--- config.mk ---
export PLATFORM = asap7
export DESIGN_NAME = imem_loader
export DESIGN_NICKNAME = d
export VERILOG_FILES = /design/src/rtl/imem_loader.sv
export SDC_FILE = /design/constraint.sdc
export NUM_CORES = 1
export LEC_CHECK = 0
export ABC_CLOCK_PERIOD_IN_PS = 740
export BUFFER_PORTS_ARGS = -buffer_cell BUFx2_ASAP7_75t_R
export CORE_ASPECT_RATIO = 1.75
export CORE_MARGIN = 2
export CORE_UTILIZATION = 56
export CORNER = WC
export DETAILED_ROUTE_END_ITERATION = 10
export MAX_ROUTING_LAYER = M5
export PLACE_DENSITY_LB_ADDON = 0.2
export SLEW_MARGIN = 20
export SYNTH_ARGS = -nofsm -noshare
export SYNTH_HDL_FRONTEND = slang
export SYNTH_SLANG_ARGS = --single-unit
--- constraint.sdc ---
# times in ps, capacitances in fF
create_clock -name clk -period 740 [get_ports clk]
set_input_delay 37 -clock clk [delete_from_list [all_inputs] [get_ports clk]]
set_output_delay 37 -clock clk [all_outputs]
set_load 2 [all_outputs]
--- src/rtl/imem_loader.sv ---
// -----------------------------------------------------------------------------
// imem_loader
//
// Boot-time program loader placed upstream of the single-clock MIPS core.
// It takes a byte stream (word count N, then 4N bytes, MSB first), packs the
// bytes into 32-bit instruction words and writes them to consecutive
// instruction-memory word addresses. When the last word is written it lets
// the core run; when the core reports fin it holds the core again and waits
// for a new program starting at address 0.
//
// Parameters
//   ADDR_WIDTH  instruction-memory word-address width (depth 2^ADDR_WIDTH),
//               at least 2.
//
// Ports
//   clk         system clock, rising edge
//   pcclr       asynchronous active-low reset
//   rx_valid    byte offered on rx_data
//   rx_data     byte payload
//   rx_ready    loader accepts a byte this cycle
//   imem_we     one-cycle instruction-memory write strobe
//   imem_addr   word address of the write
//   imem_wdata  instruction word of the write
//   cpu_run     drives the core's active-low pcclr (1 = run)
//   cpu_fin     core's fin output
//   err         sticky overflow flag (program longer than memory)
// -----------------------------------------------------------------------------
module imem_loader #(
    parameter int ADDR_WIDTH = 6
) (
    input  logic                  clk,
    input  logic                  pcclr,
    input  logic                  rx_valid,
    input  logic [7:0]            rx_data,
    output logic                  rx_ready,
    output logic                  imem_we,
    output logic [ADDR_WIDTH-1:0] imem_addr,
    output logic [31:0]           imem_wdata,
    output logic                  cpu_run,
    input  logic                  cpu_fin,
    output logic                  err
);

    typedef enum logic [1:0] {
        S_LEN   = 2'd0,
        S_BYTES = 2'd1,
        S_WRITE = 2'd2,
        S_RUN   = 2'd3
    } state_t;

    localparam logic [ADDR_WIDTH-1:0] ADDR_ZERO = {ADDR_WIDTH{1'b0}};
    localparam logic [ADDR_WIDTH-1:0] ADDR_ONE  = {{(ADDR_WIDTH-1){1'b0}}, 1'b1};
    localparam logic [ADDR_WIDTH-1:0] ADDR_MAX  = {ADDR_WIDTH{1'b1}};

    state_t                state_q,    state_d;
    logic [1:0]            byte_idx_q, byte_idx_d;
    logic [7:0]            word_cnt_q, word_cnt_d;
    logic [ADDR_WIDTH-1:0] addr_q,     addr_d;
    // Set once the top address has been written; later words are dropped.
    logic                  full_q,     full_d;
    logic [31:0]           wdata_q,    wdata_d;
    logic                  we_q,       we_d;
    logic                  ready_q,    ready_d;
    logic                  run_q,      run_d;
    logic                  err_q,      err_d;
    logic                  xfer_s;

    // Byte transfer happens only when the registered ready meets rx_valid.
    assign xfer_s = rx_valid & ready_q;

    // Next-state and next-output logic of the loader FSM.
    always_comb begin
        state_d    = state_q;
        byte_idx_d = byte_idx_q;
        word_cnt_d = word_cnt_q;
        addr_d     = addr_q;
        full_d     = full_q;
        wdata_d    = wdata_q;
        we_d       = 1'b0;
        err_d      = err_q;

        case (state_q)
            S_LEN: begin
                if (xfer_s) begin
                    word_cnt_d = rx_data;
                    byte_idx_d = 2'd0;
                    if (rx_data == 8'd0) begin
                        state_d = S_RUN;
                    end else begin
                        state_d = S_BYTES;
                    end
                end else begin
                    state_d = S_LEN;
                end
            end

            S_BYTES: begin
                if (xfer_s) begin
                    wdata_d    = {wdata_q[23:0], rx_data};
                    byte_idx_d = byte_idx_q + 2'd1;
                    if (byte_idx_q == 2'd3) begin
                        state_d = S_WRITE;
                        // Words beyond the memory depth are consumed but
                        // never written; they raise the sticky error.
                        we_d    = ~full_q;
                        if (full_q) begin
                            err_d = 1'b1;
                        end else begin
                            err_d = err_q;
                        end
                    end else begin
                        state_d = S_BYTES;
                    end
                end else begin
                    state_d = S_BYTES;
                end
            end

            S_WRITE: begin
                word_cnt_d = word_cnt_q - 8'd1;
                // The address saturates at the top instead of wrapping.
                if (full_q) begin
                    addr_d = addr_q;
                end else if (addr_q == ADDR_MAX) begin
                    full_d = 1'b1;
                end else begin
                    addr_d = addr_q + ADDR_ONE;
                end
                if (word_cnt_q == 8'd1) begin
                    state_d = S_RUN;
                end else begin
                    state_d = S_BYTES;
                end
            end

            S_RUN: begin
                if (cpu_fin) begin
                    state_d = S_LEN;
                    addr_d  = ADDR_ZERO;
                    full_d  = 1'b0;
                end else begin
                    state_d = S_RUN;
                end
            end

            default: begin
                state_d = S_LEN;
            end
        endcase

        // Outputs are registered from the next state so they line up with it.
        ready_d = (state_d == S_LEN) || (state_d == S_BYTES);
        run_d   = (state_d == S_RUN);
    end

    // State and output registers; reset aborts any load or run at once.
    always_ff @(posedge clk or negedge pcclr) begin
        if (!pcclr) begin
            state_q    <= S_LEN;
            byte_idx_q <= 2'd0;
            word_cnt_q <= 8'd0;
            addr_q     <= ADDR_ZERO;
            full_q     <= 1'b0;
            wdata_q    <= 32'd0;
            we_q       <= 1'b0;
            ready_q    <= 1'b0;
            run_q      <= 1'b0;
            err_q      <= 1'b0;
        end else begin
            state_q    <= state_d;
            byte_idx_q <= byte_idx_d;
            word_cnt_q <= word_cnt_d;
            addr_q     <= addr_d;
            full_q     <= full_d;
            wdata_q    <= wdata_d;
            we_q       <= we_d;
            ready_q    <= ready_d;
            run_q      <= run_d;
            err_q      <= err_d;
        end
    end

    assign rx_ready   = ready_q;
    assign imem_we    = we_q;
    assign imem_addr  = addr_q;
    assign imem_wdata = wdata_q;
    assign cpu_run    = run_q;
    assign err        = err_q;

endmodule

--- asap7_excerpts/config.mk ---
# Some lines of asap7/config.mk
# The design's config.mk overrides what is set with ?=.
export DONT_USE_CELLS          = *x1p*_ASAP7* *xp*_ASAP7*
export DONT_USE_CELLS          += SDF* ICG*
export IO_PLACER_H             ?= M4
export IO_PLACER_V             ?= M5
export PLACE_DENSITY ?= 0.60
export MIN_ROUTING_LAYER       ?= M2
export MIN_CLK_ROUTING_LAYER   ?= M4
export MAX_ROUTING_LAYER       ?= M7
--- asap7_excerpts/tech.lef ---
# Some lines of asap7/lef/asap7_tech_1x_201209.lef
LAYER M1
  TYPE ROUTING ;
  DIRECTION VERTICAL ;
  PITCH 0.036 ;
  WIDTH 0.018 ;
END M1
LAYER M2
  TYPE ROUTING ;
  DIRECTION HORIZONTAL ;
  WIDTH 0.018 ;
  PITCH 0.045 0.036 ;
END M2
LAYER M3
  TYPE ROUTING ;
  DIRECTION VERTICAL ;
  PITCH 0.036 ;
  WIDTH 0.018 ;
END M3
LAYER M4
  TYPE ROUTING ;
  DIRECTION HORIZONTAL ;
  PITCH 0.048 ;
  WIDTH 0.024 ;
END M4
LAYER M5
  TYPE ROUTING ;
  DIRECTION VERTICAL ;
  PITCH 0.048 ;
  WIDTH 0.024 ;
END M5
LAYER M6
  TYPE ROUTING ;
  DIRECTION HORIZONTAL ;
  PITCH 0.064 ;
  WIDTH 0.032 ;
END M6
LAYER M7
  TYPE ROUTING ;
  DIRECTION VERTICAL ;
  PITCH 0.064 ;
  WIDTH 0.032 ;
  TYPE ROUTING ;
  DIRECTION VERTICAL ;
END M7
# Some lines of asap7/lef/asap7sc7p5t_28_R_1x_220121a.lef
SITE asap7sc7p5t
  CLASS CORE ;
  SIZE 0.054 BY 0.270 ;
END asap7sc7p5t
--- asap7_excerpts/setRC.tcl ---
# Some lines of asap7/setRC.tcl
# kohm/um and fF/um, for estimates until the routed wires are extracted.
set_layer_rc -layer M2 -resistance 4.62311E-02 -capacitance 1.84542E-01
set_layer_rc -layer M3 -resistance 3.63251E-02 -capacitance 1.53955E-01
set_layer_rc -layer M4 -resistance 2.03083E-02 -capacitance 1.89434E-01
set_layer_rc -layer M5 -resistance 1.93005E-02 -capacitance 1.71593E-01
set_layer_rc -layer M6 -resistance 1.18619E-02 -capacitance 1.76146E-01
set_layer_rc -layer M7 -resistance 1.25311E-02 -capacitance 1.47030E-01
set_wire_rc -signal -resistance 3.23151E-02 -capacitance 1.73323E-01
set_wire_rc -clock -resistance 5.13971E-02 -capacitance 1.44549E-01
--- asap7_excerpts/cells.lib ---
/* Parts of the Liberty data used for synthesis and timing (excerpt, values as in the source). It
   holds, for a selection of cell families, the type with the most instances after synthesis (run
   1). Some cells of the worst setup path after synthesis (run 1) are included. Some of that path's
   arcs have their delay table, with only the index points near the path's slews and loads. Where
   several tables fit an arc's edges, the slowest sets its delay; tables that set no delay on this
   path are left out. Units and nominal conditions, the same in each file, are given once. Other
   cells, attributes and tables are omitted. */
/* asap7/lib/NLDM/asap7sc7p5t_INVBUF_RVT_SS_nldm_220122.lib.gz */
library (asap7sc7p5t_INVBUF_RVT_SS_nldm_211120) {
  delay_model : table_lookup;
  capacitive_load_unit (1,ff);
  leakage_power_unit : "1pW";
  time_unit : "1ps";
  voltage_unit : "1V";
  nom_temperature : 100;
  nom_voltage : 0.63;
  operating_conditions (PVT_0P63V_100C) {
    process : 1;
    temperature : 100;
    voltage : 0.63;
  }
  lu_table_template (delay_template_7x7_x1) {
    variable_1 : input_net_transition;
    variable_2 : total_output_net_capacitance;
  }
  cell (BUFx2_ASAP7_75t_R) {
    area : 0.0729;
    pin (Y) {
      direction : output;
      function : "A";
      max_capacitance : 92.16;
      timing () {
        related_pin : "A";
        timing_sense : positive_unate;
        timing_type : combinational;
        cell_fall (delay_template_7x7_x1) {
          index_1 ("20, 40, 80");
          index_2 ("2.88, 5.76, 11.52");
          values ( \
            "37.607, 45.5072, 60.0092", \
            "44.6455, 52.5143, 66.8659", \
            "56.051, 64.2226, 78.8034" \
          );
        }
      }
    }
    pin (A) {
      direction : input;
      capacitance : 0.5065;
    }
  }
  cell (INVx1_ASAP7_75t_R) {
    area : 0.04374;
    leakage_power () {
      value : 707.158;
    }
    pin (Y) {
      direction : output;
      function : "!A";
      max_capacitance : 46.08;
    }
    pin (A) {
      direction : input;
      capacitance : 0.578766;
    }
  }
}
/* asap7/lib/NLDM/asap7sc7p5t_OA_RVT_SS_nldm_211120.lib.gz */
library (asap7sc7p5t_OA_RVT_SS_nldm_211120) {
  lu_table_template (delay_template_7x7_x1) {
    variable_1 : input_net_transition;
    variable_2 : total_output_net_capacitance;
  }
  cell (OA21x2_ASAP7_75t_R) {
    area : 0.10206;
    pin (Y) {
      direction : output;
      function : "(A1 * B) + (A2 * B)";
      max_capacitance : 92.16;
      timing () {
        related_pin : "B";
        timing_sense : positive_unate;
        timing_type : combinational;
        when : "(A1 * !A2)";
        cell_rise (delay_template_7x7_x1) {
          index_1 ("10, 20, 40");
          index_2 ("1.44, 2.88, 5.76");
          values ( \
            "32.7354, 38.5181, 48.6489", \
            "35.238, 41.0318, 51.1656", \
            "40.1875, 45.9779, 56.11" \
          );
        }
      }
    }
    pin (A1) {
      direction : input;
      capacitance : 0.513005;
    }
    pin (A2) {
      direction : input;
      capacitance : 0.542924;
    }
    pin (B) {
      direction : input;
      capacitance : 0.531608;
    }
  }
}
/* asap7/lib/NLDM/asap7sc7p5t_SEQ_RVT_SS_nldm_220123.lib */
library (asap7sc7p5t_SEQ_RVT_SS_nldm_220123) {
  lu_table_template (delay_template_7x7) {
    variable_1 : input_net_transition;
    variable_2 : total_output_net_capacitance;
  }
  cell (DFFASRHQNx1_ASAP7_75t_R) {
    area : 0.37908;
    leakage_power () {
      value : 4004.39;
    }
    pin (QN) {
      direction : output;
      function : "IQN";
      max_capacitance : 46.08;
      timing () {
        related_pin : "CLK";
        timing_sense : non_unate;
        timing_type : rising_edge;
        cell_fall (delay_template_7x7) {
          index_1 ("5, 10, 20");
          index_2 ("0.72, 1.44, 2.88");
          values ( \
            "80.3453, 89.6984, 103.894", \
            "82.1774, 91.5516, 105.75", \
            "85.879, 95.2297, 109.433" \
          );
        }
      }
    }
    pin (CLK) {
      direction : input;
      capacitance : 0.433982;
    }
    pin (D) {
      direction : input;
      capacitance : 0.527811;
    }
    pin (RESETN) {
      direction : input;
      capacitance : 0.704025;
    }
    pin (SETN) {
      direction : input;
      capacitance : 1.02641;
    }
    ff (IQN,IQNN) {
      clear : "!SETN";
      clocked_on : "CLK";
      next_state : "!D";
      preset : "!RESETN";
    }
  }
}
/* asap7/lib/NLDM/asap7sc7p5t_SIMPLE_RVT_SS_nldm_211120.lib.gz */
library (asap7sc7p5t_SIMPLE_RVT_SS_nldm_211120) {
  lu_table_template (delay_template_7x7_x1) {
    variable_1 : input_net_transition;
    variable_2 : total_output_net_capacitance;
  }
  cell (NAND2x1_ASAP7_75t_R) {
    area : 0.08748;
    leakage_power () {
      value : 1019.9;
    }
    pin (Y) {
      direction : output;
      function : "(!A) + (!B)";
      max_capacitance : 46.08;
      timing () {
        related_pin : "B";
        timing_sense : negative_unate;
        timing_type : combinational;
        cell_rise (delay_template_7x7_x1) {
          index_1 ("20, 40");
          index_2 ("0.72, 1.44");
          values ( \
            "17.548, 22.3197", \
            "23.1055, 29.3877" \
          );
        }
      }
    }
    pin (A) {
      direction : input;
      capacitance : 0.924899;
    }
    pin (B) {
      direction : input;
      capacitance : 0.924444;
    }
  }
  cell (OR4x1_ASAP7_75t_R) {
    area : 0.10206;
    pin (Y) {
      direction : output;
      function : "(A) + (B) + (C) + (D)";
      max_capacitance : 46.08;
      timing () {
        related_pin : "A";
        timing_sense : positive_unate;
        timing_type : combinational;
        cell_fall (delay_template_7x7_x1) {
          index_1 ("20, 40");
          index_2 ("0.72, 1.44, 2.88");
          values ( \
            "52.3696, 58.6737, 68.78", \
            "57.2389, 63.5329, 73.6193" \
          );
        }
      }
    }
    pin (A) {
      direction : input;
      capacitance : 0.553988;
    }
    pin (B) {
      direction : input;
      capacitance : 0.50988;
    }
    pin (C) {
      direction : input;
      capacitance : 0.505853;
    }
    pin (D) {
      direction : input;
      capacitance : 0.524946;
    }
  }
}
# The excerpt's cells in the synthesized netlist (run 1)

Cells by type:

| library cell                  | number | area of all instances (sq um) |
|---|---|---|
| DFFASRHQNx1                   | 55     | 20.849 |
| INVx1                         | 50     | 2.187 |
| NAND2x1                       | 30     | 2.624 |
| OA21x2                        | 29     | 2.960 |
| BUFx2                         | 6      | 0.437 |
| OR4x1                         | 4      | 0.408 |
| types not in the excerpt (28) | 102    | 10.483 |
| total                         | 276    | 39.949 |

# Cell delays on the worst setup path before layout (run 1)

No wires, ideal clock.

Kind: register to register
Clock arrival at the launching flip-flop: 0.0 ps

Arcs:

| library cell | arc     | edge in and out | input transition (ps) | output load (fF) | cell delay (ps) |
|---|---|---|---|---|---|
| DFFASRHQNx1  | CLK->QN | rise->fall      | 0.0                   | 2.60             | 99.3 |
| BUFx2        | A->Y    | fall->fall      | 57.2                  | 5.17             | 55.9 |
| OR4x1        | A->Y    | fall->fall      | 33.7                  | 1.02             | 58.3 |
| BUFx2        | A->Y    | fall->fall      | 26.0                  | 6.04             | 48.3 |
| NAND2x1      | B->Y    | fall->rise      | 36.9                  | 0.53             | 20.7 |
| OA21x2       | B->Y    | rise->rise      | 29.2                  | 0.53             | 33.8 |

Arrival: 316.4 ps
Data required time: 705.8 ps
Slack: 389.5 ps

==> run metrics, run 1 <==
distinct cell type count after synthesis=34; worst min-delay path startpoint=rx_data[6]; antenna fix cells=0; area of the core=between 60 and 70 sq um; critical-path cell list=BUFx2, AND4x2, BUFx5, AND4x1; cell accounting for the most synthesized area=DFFASRHQNx1; count of boundary I/O pins=54; maximum number of pins on one net before global-route repair=38; via count of the first global-routing pass=2,642; Reg-to-Reg End=imem_we; Post-DRT Antenna Nets=0; worst-case clock skew=6.10 ps; proportion of register bits with asynchronous set or reset after synthesis=100%; H-Tree Level Count=2; setup slack on the worst flop-to-flop path=244 ps; post-CTS repair timing setup buffer count=0; VDD IR-drop max=1.68 mV; filler cell count in the final layout=368; list of most frequent post-synthesis cells=55 x DFFASRHQNx1, 50 x INVx1, 30 x NAND2x1; post-CTS clock slew at the launch and capture registers of the worst setup and hold paths=44 ps; Int Power=0.191 mW; die area=158 sq um; RSZ-0062 raised after global routing=no; Min Clock Period, post-route=496 ps; Arr. time, crit path=555 ps; dominant cell by count in the synthesized netlist=DFFASRHQNx1; yosys synthesis warning count=1; sinks on the clock net=between 50 and 60; total routing resource utilization after global routing=8.10%; quantity of hold-fixing buffers added after cts=7; worst rel slew slack=26.8%; M4 layer wire length in the routed design=between 60 and 70 um; proportion of netlist area held by the largest area contributor=52.2%; number of failing setup endpoints in the final timing report=0; Switching Fraction=roughly 38%; clock share of power=12.0%; post-placement cell area=approximately 48 sq um; synthesis-to-layout area growth=23.1%; number of nets in the final layout=400; M2 wire length=261 um; max-slew violation count=0; detailed placer's ending HPWL=approximately 600 um; most common flop cell mapped by yosys=DFFASRHQNx1; share of total power in sequential cells=41.7%; number of port buffers=53; sequential standard cell area=20.8 sq um; number of gates resized after CTS=0; Post-route DRC=0; count of maximum capacitance violations=0; Critical Path Max Stage Delay=154 ps; routed vias=2,794; critical path's slowest cell=AND4x2; M3 layer wire length in the routed design=428 um; Max Buffers Root-to-Sink=2; kind of critical path=reg2reg; kind of launch point of the worst setup path=register; hold crit path type=in2reg; final-report hold violation count=0; proportion of synthesized chip area in sequential cells=52.2%; beginning of the worst register-to-register path=state_q[1]; Leak=435 nW; TritonCTS clock tree=built; gpl congestion=0.615; Worst Hold Path Cells=4; total negative setup slack=0 ps; Power Density=6260 mW/mm^2; Routed WL=between 700 and 800 um; average vias per placed instance=5.96; post-synthesis instance total=276; total area of multi-input combinational cells=roughly 16 sq um; number of cells after detailed placement=between 400 and 500; global-route wire length before repair=1290 um; power dissipated by switching net loads=0.117 mW; detailed-routing iteration count for the pre-antenna-repair pass=4; Die Y=15.2 um; starting density of the core=58.5%; status=finished clean; critical path fanouts, max=37; Syn Std Cell Area=39.9 sq um; non-filler instance count after layout=469; crit end category=register; average wire per cell in the routed design=1.68 um; total CTS buffers=5; clock network latency to the later pin of the worst-skew pair=85 ps; part of the power in combinational logic=46.3%; Area contributors post-synth=DFFASRHQNx1 52%, OA21x2 7.4%, NAND2x1 6.6%, INVx1 5.5%, AO21x1 3.3%; Congestion Overflow GR=0; Starting DRT DRC Count=62; timing-limited maximum frequency=about 2000 MHz; root buffer cell=BUFx4; final cycle utilization of the critical path=between 60% and 70%; Worst Reg-to-Reg Cells=4; final cell area excluding filler cells=49.2 sq um; average instance area after synthesis=between 0.1 and 0.15 sq um; Worst Hold Endpoint=word_cnt_q[6]; post-synthesis sequential element count=55; required time of the critical path=approximately 800 ps; Least-Margin Pin Slew=about 230 ps; share of final-layout standard cells stronger than drive strength 1=between 30% and 40%; row count=40; die span in x=just over 10 um
[power groups by stage]
stage | sequential [mW] | combinational (mW) | clock (mW)
finish | 0.128 | 0.143 | 0.0369
global route | 0.130 | 0.151 | 0.0396
CTS | 0.128 | 0.144 | 0.0372
detailed placement | 0.130 | 0.143 | 0
global placement | 0.130 | 0.141 | 0
floorplan | 0.128 | 0.110 | 0
[sequential cells by signal, indices dropped and copies added, names as in the netlist, 2 cells and up]
register    count
byte_idx_q      2
imem_addr       6
imem_wdata     32
state_q         2
word_cnt_q      8
[placed cells by master, fill, tap and decap left out, types with 4 or more instances in the layout]
| cell type | Yosys | final |
|---|---|---|
| AOI22x1 | 4 | 4 |
| OA21x2 | 29 | 29 |
| NAND2x1 | 30 | 30 |
| OAI21x1 | 4 | 4 |
| TIEHIx1 | 1 | 55 |
| AND2x2 | 14 | 14 |
| AND4x1 | 7 | 7 |
| NOR2x1 | 4 | 4 |
| OR2x2 | 4 | 4 |
| BUFx4 | 0 | 5 |
| DFFASRHQNx1 | 55 | 55 |
| AND3x1 | 4 | 4 |
| AO21x1 | 15 | 15 |
| BUFx2 | 6 | 64 |
| OR4x1 | 4 | 4 |
| INVx1 | 50 | 50 |
| AO221x1 | 5 | 5 |
| OR3x1 | 4 | 4 |
| OA211x2 | 5 | 5 |
[per-stage QoR]
| stage | setup WS, ps | util (%) | total power [mW] | hold WS, ps |
|---|---|---|---|---|
| 2_1_floorplan | 389 | - | 0.238 | 8.75 |
| 3_3_place_gp | 255 | 70.0 | 0.271 | 77.1 |
| 3_5_place_dp | 249 | 70.0 | 0.273 | 77.7 |
| 4_1_cts | 243 | 72.1 | 0.310 | 3.02 |
| 5_1_grt | 229 | 72.1 | 0.321 | 2.10 |
| 6_report | 244 | 72.1 | 0.308 | 4.23 |
[worst max-delay path: cells and delay by family (launching register included)]
family	cells	cell delay, ps
buf+inv	2	165
flops	1	87
simple gates	2	208
[final cells by class]
cell class,instances,share of cell area (%)
clock buffer,7,1.60
clock inverter,1,0.178
inverter,53,4.80
multi-input combinational,154,31.8
sequential,55,42.4
tap,80,4.74
tie,55,4.89
timing repair buffer,64,9.58
[routing by layer]
layer	global-route usage, %	vias up	part of all wire (%)
M7	-	-	0
M6	-	0	0
M5	2.39	0	4.6
M4	2.12	30	7.8
M3	13.7	160	54
M2	11.9	1521	33
M1	-	1083	-
[logic make-up after synthesis]
group | synth area share [%]
simple gates | 18.4
flops | 52.2
other cells | 0.109
buf+inv | 8.54
compound gates | 20.8
[worst max-delay path by stage]
stage	cells after the start	slack (ps)	from	to
3_5_place_dp	4	249	state_q[1]	imem_we
6_report	4	244	state_q[1]	imem_we
3_3_place_gp	4	255	state_q[1]	imem_we
2_1_floorplan	5	389	state_q[0]	imem_wdata[2]
4_1_cts	4	243	state_q[1]	imem_we
5_1_grt	4	229	state_q[1]	imem_we
Note: power is estimated with default switching activity, not from simulation.
==> run 2: changes to the inputs <==
ABC_CLOCK_PERIOD_IN_PS = 460   (was 740)
clock period = 460 ps   (was 740 ps; I/O delays follow)
==> run metrics, run 2 (synthesis results as in run 1) <==
timing-limited maximum frequency=2480 MHz; critical path's slowest cell=DFFASRHQNx1; clock network latency to the later pin of the worst-skew pair=87 ps; total routing resource utilization after global routing=8.24%; total negative setup slack=0 ps; Post-DRT Antenna Nets=0; crit end category=register; VDD IR-drop max=2.72 mV; post-CTS repair timing setup buffer count=0; largest delay contributor family on the critical path=simple AND/OR/NAND/NOR gates; beginning of the worst register-to-register path=state_q[1]; number of nets in the final layout=413; Die Y=15.2 um; Routed WL=803 um; antenna fix cells=0; kind of launch point of the worst setup path=register; total CTS buffers=5; post-CTS clock slew at the launch and capture registers of the worst setup and hold paths=42 ps; number of flip-flops under the largest register name=32; average wire per cell in the routed design=1.67 um; worst hold-check slack=roughly 7 ps; TritonCTS clock tree=built; detailed placer's ending HPWL=619 um; H-Tree Level Count=2; Reg-to-Reg End=err; final cell area excluding filler cells=around 50 sq um; Least-Margin Pin Slew=about 220 ps; Max Buffers Root-to-Sink=2; kind of critical path=reg2reg; root buffer cell=BUFx4; area of the core=68.2 sq um; average vias per placed instance=5.96; Congestion Overflow GR=0; final cycle utilization of the critical path=87.6%; row count=40; max-slew violation count=0; filler cell count in the final layout=358; number of cells on the critical path=4; die span in x=10.4 um; number of port buffers=53; setup slack after layout=about 57 ps; sinks on the clock net=55; Power Density=9800 mW/mm^2; required time of the critical path=515 ps; Leak=446 nW; Worst Setup EP=err; post-placement cell area=48.0 sq um; Worst Reg-to-Reg Cells=4; Starting DRT DRC Count=50; Min Clock Period, post-route=403 ps; synthesis-to-layout area growth=25.1%; Post-route DRC=0; critical path fanouts, max=13; critical-path cell list=INVx2, OR4x1, OR3x1, NAND2x1; commonest non-fill, non-tap cell in the layout=BUFx2; maximum number of pins on one net before global-route repair=39; worst rel slew slack=32.3%; hold crit path type=in2reg; RSZ-0062 raised after global routing=no; buffering stage count on the worst path with inverters included=1; status=finished clean; Arr. time, crit path=~460 ps; count of maximum capacitance violations=0; Crit. Startpoint=state_q[1]; worst-case clock skew=around 7 ps; Final Core Density=73.2%; final-report hold violation count=0; pre-CTS setup slack=68.0 ps; Critical Path Max Stage Delay=129 ps; gpl congestion=0.612; global-route wire length before repair=around 1300 um; count of boundary I/O pins=between 50 and 60; number of failing setup endpoints in the final timing report=0; die area=158 sq um; worst min-delay path startpoint=rx_valid; detailed-routing iteration count for the pre-antenna-repair pass=4; setup slack on the worst flop-to-flop path=57 ps; starting density of the core=58.5%; most frequent cells in the layout=74 x BUFx2, 55 x DFFASRHQNx1, 55 x TIEHIx1; routed vias=2,867; via count of the first global-routing pass=2,721; share of final-layout standard cells stronger than drive strength 1=37.2%
==> run 2: cell types whose count changed in the layout (fill, tap and decap cells not counted) <==
| cell | delta |
|---|---|
| BUFx10 | -1 |
| BUFx2 | +10 |
| BUFx3 | +1 |
| BUFx5 | +1 |
| INVx3 | +1 |
==> run 2: repair_timing <==
| item | in CTS | in global routing |
|---|---|---|
| hold endpoints to repair | 48 | 0 |
| hold buffers | 18 | 0 |
| resized for setup | 0 | 0 |
==> run 2: metrics by stage <==
stage	total power [mW]	instances
floorplan	0.383	330
global placement	0.438	456
detailed placement	0.441	456
CTS	0.493	481
global route	0.511	481
finish	0.490	481
==> run 2: layout make-up <==
| class | instances | area, sq um | share of cell area (%) |
|---|---|---|---|
| Tie cell | 55 | 2.41 | 4.81 |
| Clock inverter | 2 | 0.160 | 0.321 |
| Multi-Input combinational cell | 154 | 15.6 | 31.3 |
| Inverter | 53 | 2.36 | 4.73 |
| Tap cell | 80 | 2.33 | 4.67 |
| Sequential cell | 55 | 20.8 | 41.7 |
| Timing Repair Buffer | 77 | 5.72 | 11.4 |
| Clock buffer | 5 | 0.510 | 1.02 |
==> run 2: worst reg2reg max path, stage by stage, from the launching register on <==
cell         delay (ps)
DFFASRHQNx1         129
INVx2                55
OR4x1               110
OR3x1                61
NAND2x1              18
==> run 2: power breakdown <==
part / internal (mW) / leakage [nW] / switching (mW)
Combinational: 0.111 / 301 / 0.120
Sequential: 0.172 / 135 / 0.0350
Clock: 0.0172 / 10.7 / 0.0343
==> run 2: how the worst min path moves through the flow <==
stage	endpoint	cells past startpoint	slack, ps
after floorplan	byte_idx_q[0]	0	-5
after global placement	word_cnt_q[6]	3	63
after detailed placement	word_cnt_q[6]	3	64
after CTS	imem_we	3	6
after global routing	imem_we	3	5
final	imem_we	3	7
==> run 2: per-layer routing <==
metal  GRT usage (%)  up-vias  wire length, um
M6                 -        0                0
M2              11.3     1555              260
M5              2.65        0               39
M1                 -     1109                -
M7                 -        -                0
M4              2.09       35               66
M3              14.5      168              437
==> run 3: changes to the inputs <==
ABC_CLOCK_PERIOD_IN_PS = 410   (was 460)
clock period = 410 ps   (was 460 ps; I/O delays follow)
==> run metrics, run 3 (synthesis results as in run 1) <==
status=finished clean; commonest non-fill, non-tap cell in the layout=BUFx2; synthesis-to-layout area growth=26.5%; die span in x=a little over 10 um; Design Power=0.553 mW; H-Tree Level Count=2; count of boundary I/O pins=54; post-placement cell area=48.5 sq um; average vias per placed instance=6.06; RSZ-0062 raised after global routing=no; maximum number of pins on one net before global-route repair=39; global-route wire length before repair=1350 um; Arr. time, crit path=450 ps; worst-case clock skew=between 5 and 6 ps; count of maximum capacitance violations=0; Leak=456 nW; hold crit path type=in2async; Post-DRT Antenna Nets=0; kind of launch point of the worst setup path=register; pre-CTS setup slack=34.6 ps; Starting DRT DRC Count=68; sinks on the clock net=55; total CTS buffers=5; total negative setup slack=0 ps; Power Density=11,000 mW/mm^2; share of final-layout standard cells stronger than drive strength 1=38.2%; critical path fanouts, max=13; average wire per cell in the routed design=1.69 um; Min Clock Period, post-route=between 300 and 400 ps; most frequent cells in the layout=81 x BUFx2, 55 x DFFASRHQNx1, 55 x TIEHIx1; final cycle utilization of the critical path=94.5%; TritonCTS clock tree=built; Least-Margin Pin Slew=189 ps; clock network latency to the later pin of the worst-skew pair=approximately 85 ps; antenna fix cells=0; root buffer cell=BUFx4; routed vias=~3,000; die area=approximately 160 sq um; Max Buffers Root-to-Sink=2; number of nets in the final layout=420; area of the core=68.2 sq um; Routed WL=825 um; setup slack after layout=22.6 ps; detailed placer's ending HPWL=about 630 um; number of failing setup endpoints in the final timing report=0; final-report hold violation count=0; row count=40; final cell area excluding filler cells=50.5 sq um; Final Core Density=between 70% and 80%; post-CTS clock slew at the launch and capture registers of the worst setup and hold paths=44 ps; Die Y=15.2 um; via count of the first global-routing pass=2,870; Congestion Overflow GR=0; number of port buffers=53; Post-route DRC=0; total routing resource utilization after global routing=about 8.4%; VDD IR-drop max=roughly 2.6 mV; kind of critical path=reg2reg; detailed-routing iteration count for the pre-antenna-repair pass=4; starting density of the core=58.5%; crit end category=register; required time of the critical path=473 ps; max-slew violation count=0; gpl congestion=0.598; number of flip-flops under the largest register name=32; timing-limited maximum frequency=2580 MHz; worst rel slew slack=40.8%
## run 3: critical path, stage by stage (launching register included)
cell         delay, ps
DFFASRHQNx1        136
INVx2               60
AND4x1              61
BUFx2               37
AO32x1              40
OR2x2               31
## run 3: power breakdown
group / internal (mW) / switching, mW
logic: 0.127 / 0.136
registers: 0.193 / 0.0397
clock network: 0.0192 / 0.0380
total: 0.340 / 0.213
## run 3: per-layer routing
metal,vias up,GRT usage (%),routed length (um)
M7,-,-,0
M6,0,-,0
M5,0,2.31,38
M4,36,2.04,71
M3,194,14.9,447
M2,1607,12.0,267
M1,1122,-,-
## run 3: repair_timing
| action | in CTS | in global routing |
|---|---|---|
| setup buffers | 0 | 0 |
| resized for setup | 0 | 0 |
| hold buffers | 19 | 0 |
| hold endpoints to repair | 45 | 0 |
## run 3: area by class of cell
cell class	count	area [sq um]
Multi-Input combinational cell	154	15.6
Clock inverter	2	0.160
Fill cell	366	17.7
Tie cell	55	2.41
Inverter	53	2.36
Sequential cell	55	20.8
Clock buffer	5	0.510
Timing Repair Buffer	84	6.25
Tap cell	80	2.33
## run 3: path summary, 6_finish.rpt
kind	start	to	slack, ps	depth (start not counted)
setup / recovery	state_q[1]	word_cnt_q[7]	23	5
hold / removal	pcclr	imem_we	8	4
setup reg to reg	state_q[1]	word_cnt_q[7]	23	5
hold reg to reg	err	err	83	1
max in group asynchronous	pcclr	imem_addr[3]	314	4
min in group clk	rx_data[6]	imem_wdata[6]	14	4
## run 3: stage by stage
step,hold WS [ps],instances
final,7.98,488
after global routing,6.98,488
after CTS,8.29,488
after detailed placement,63.1,462
after global placement,60.7,462
after floorplan,-7.75,330
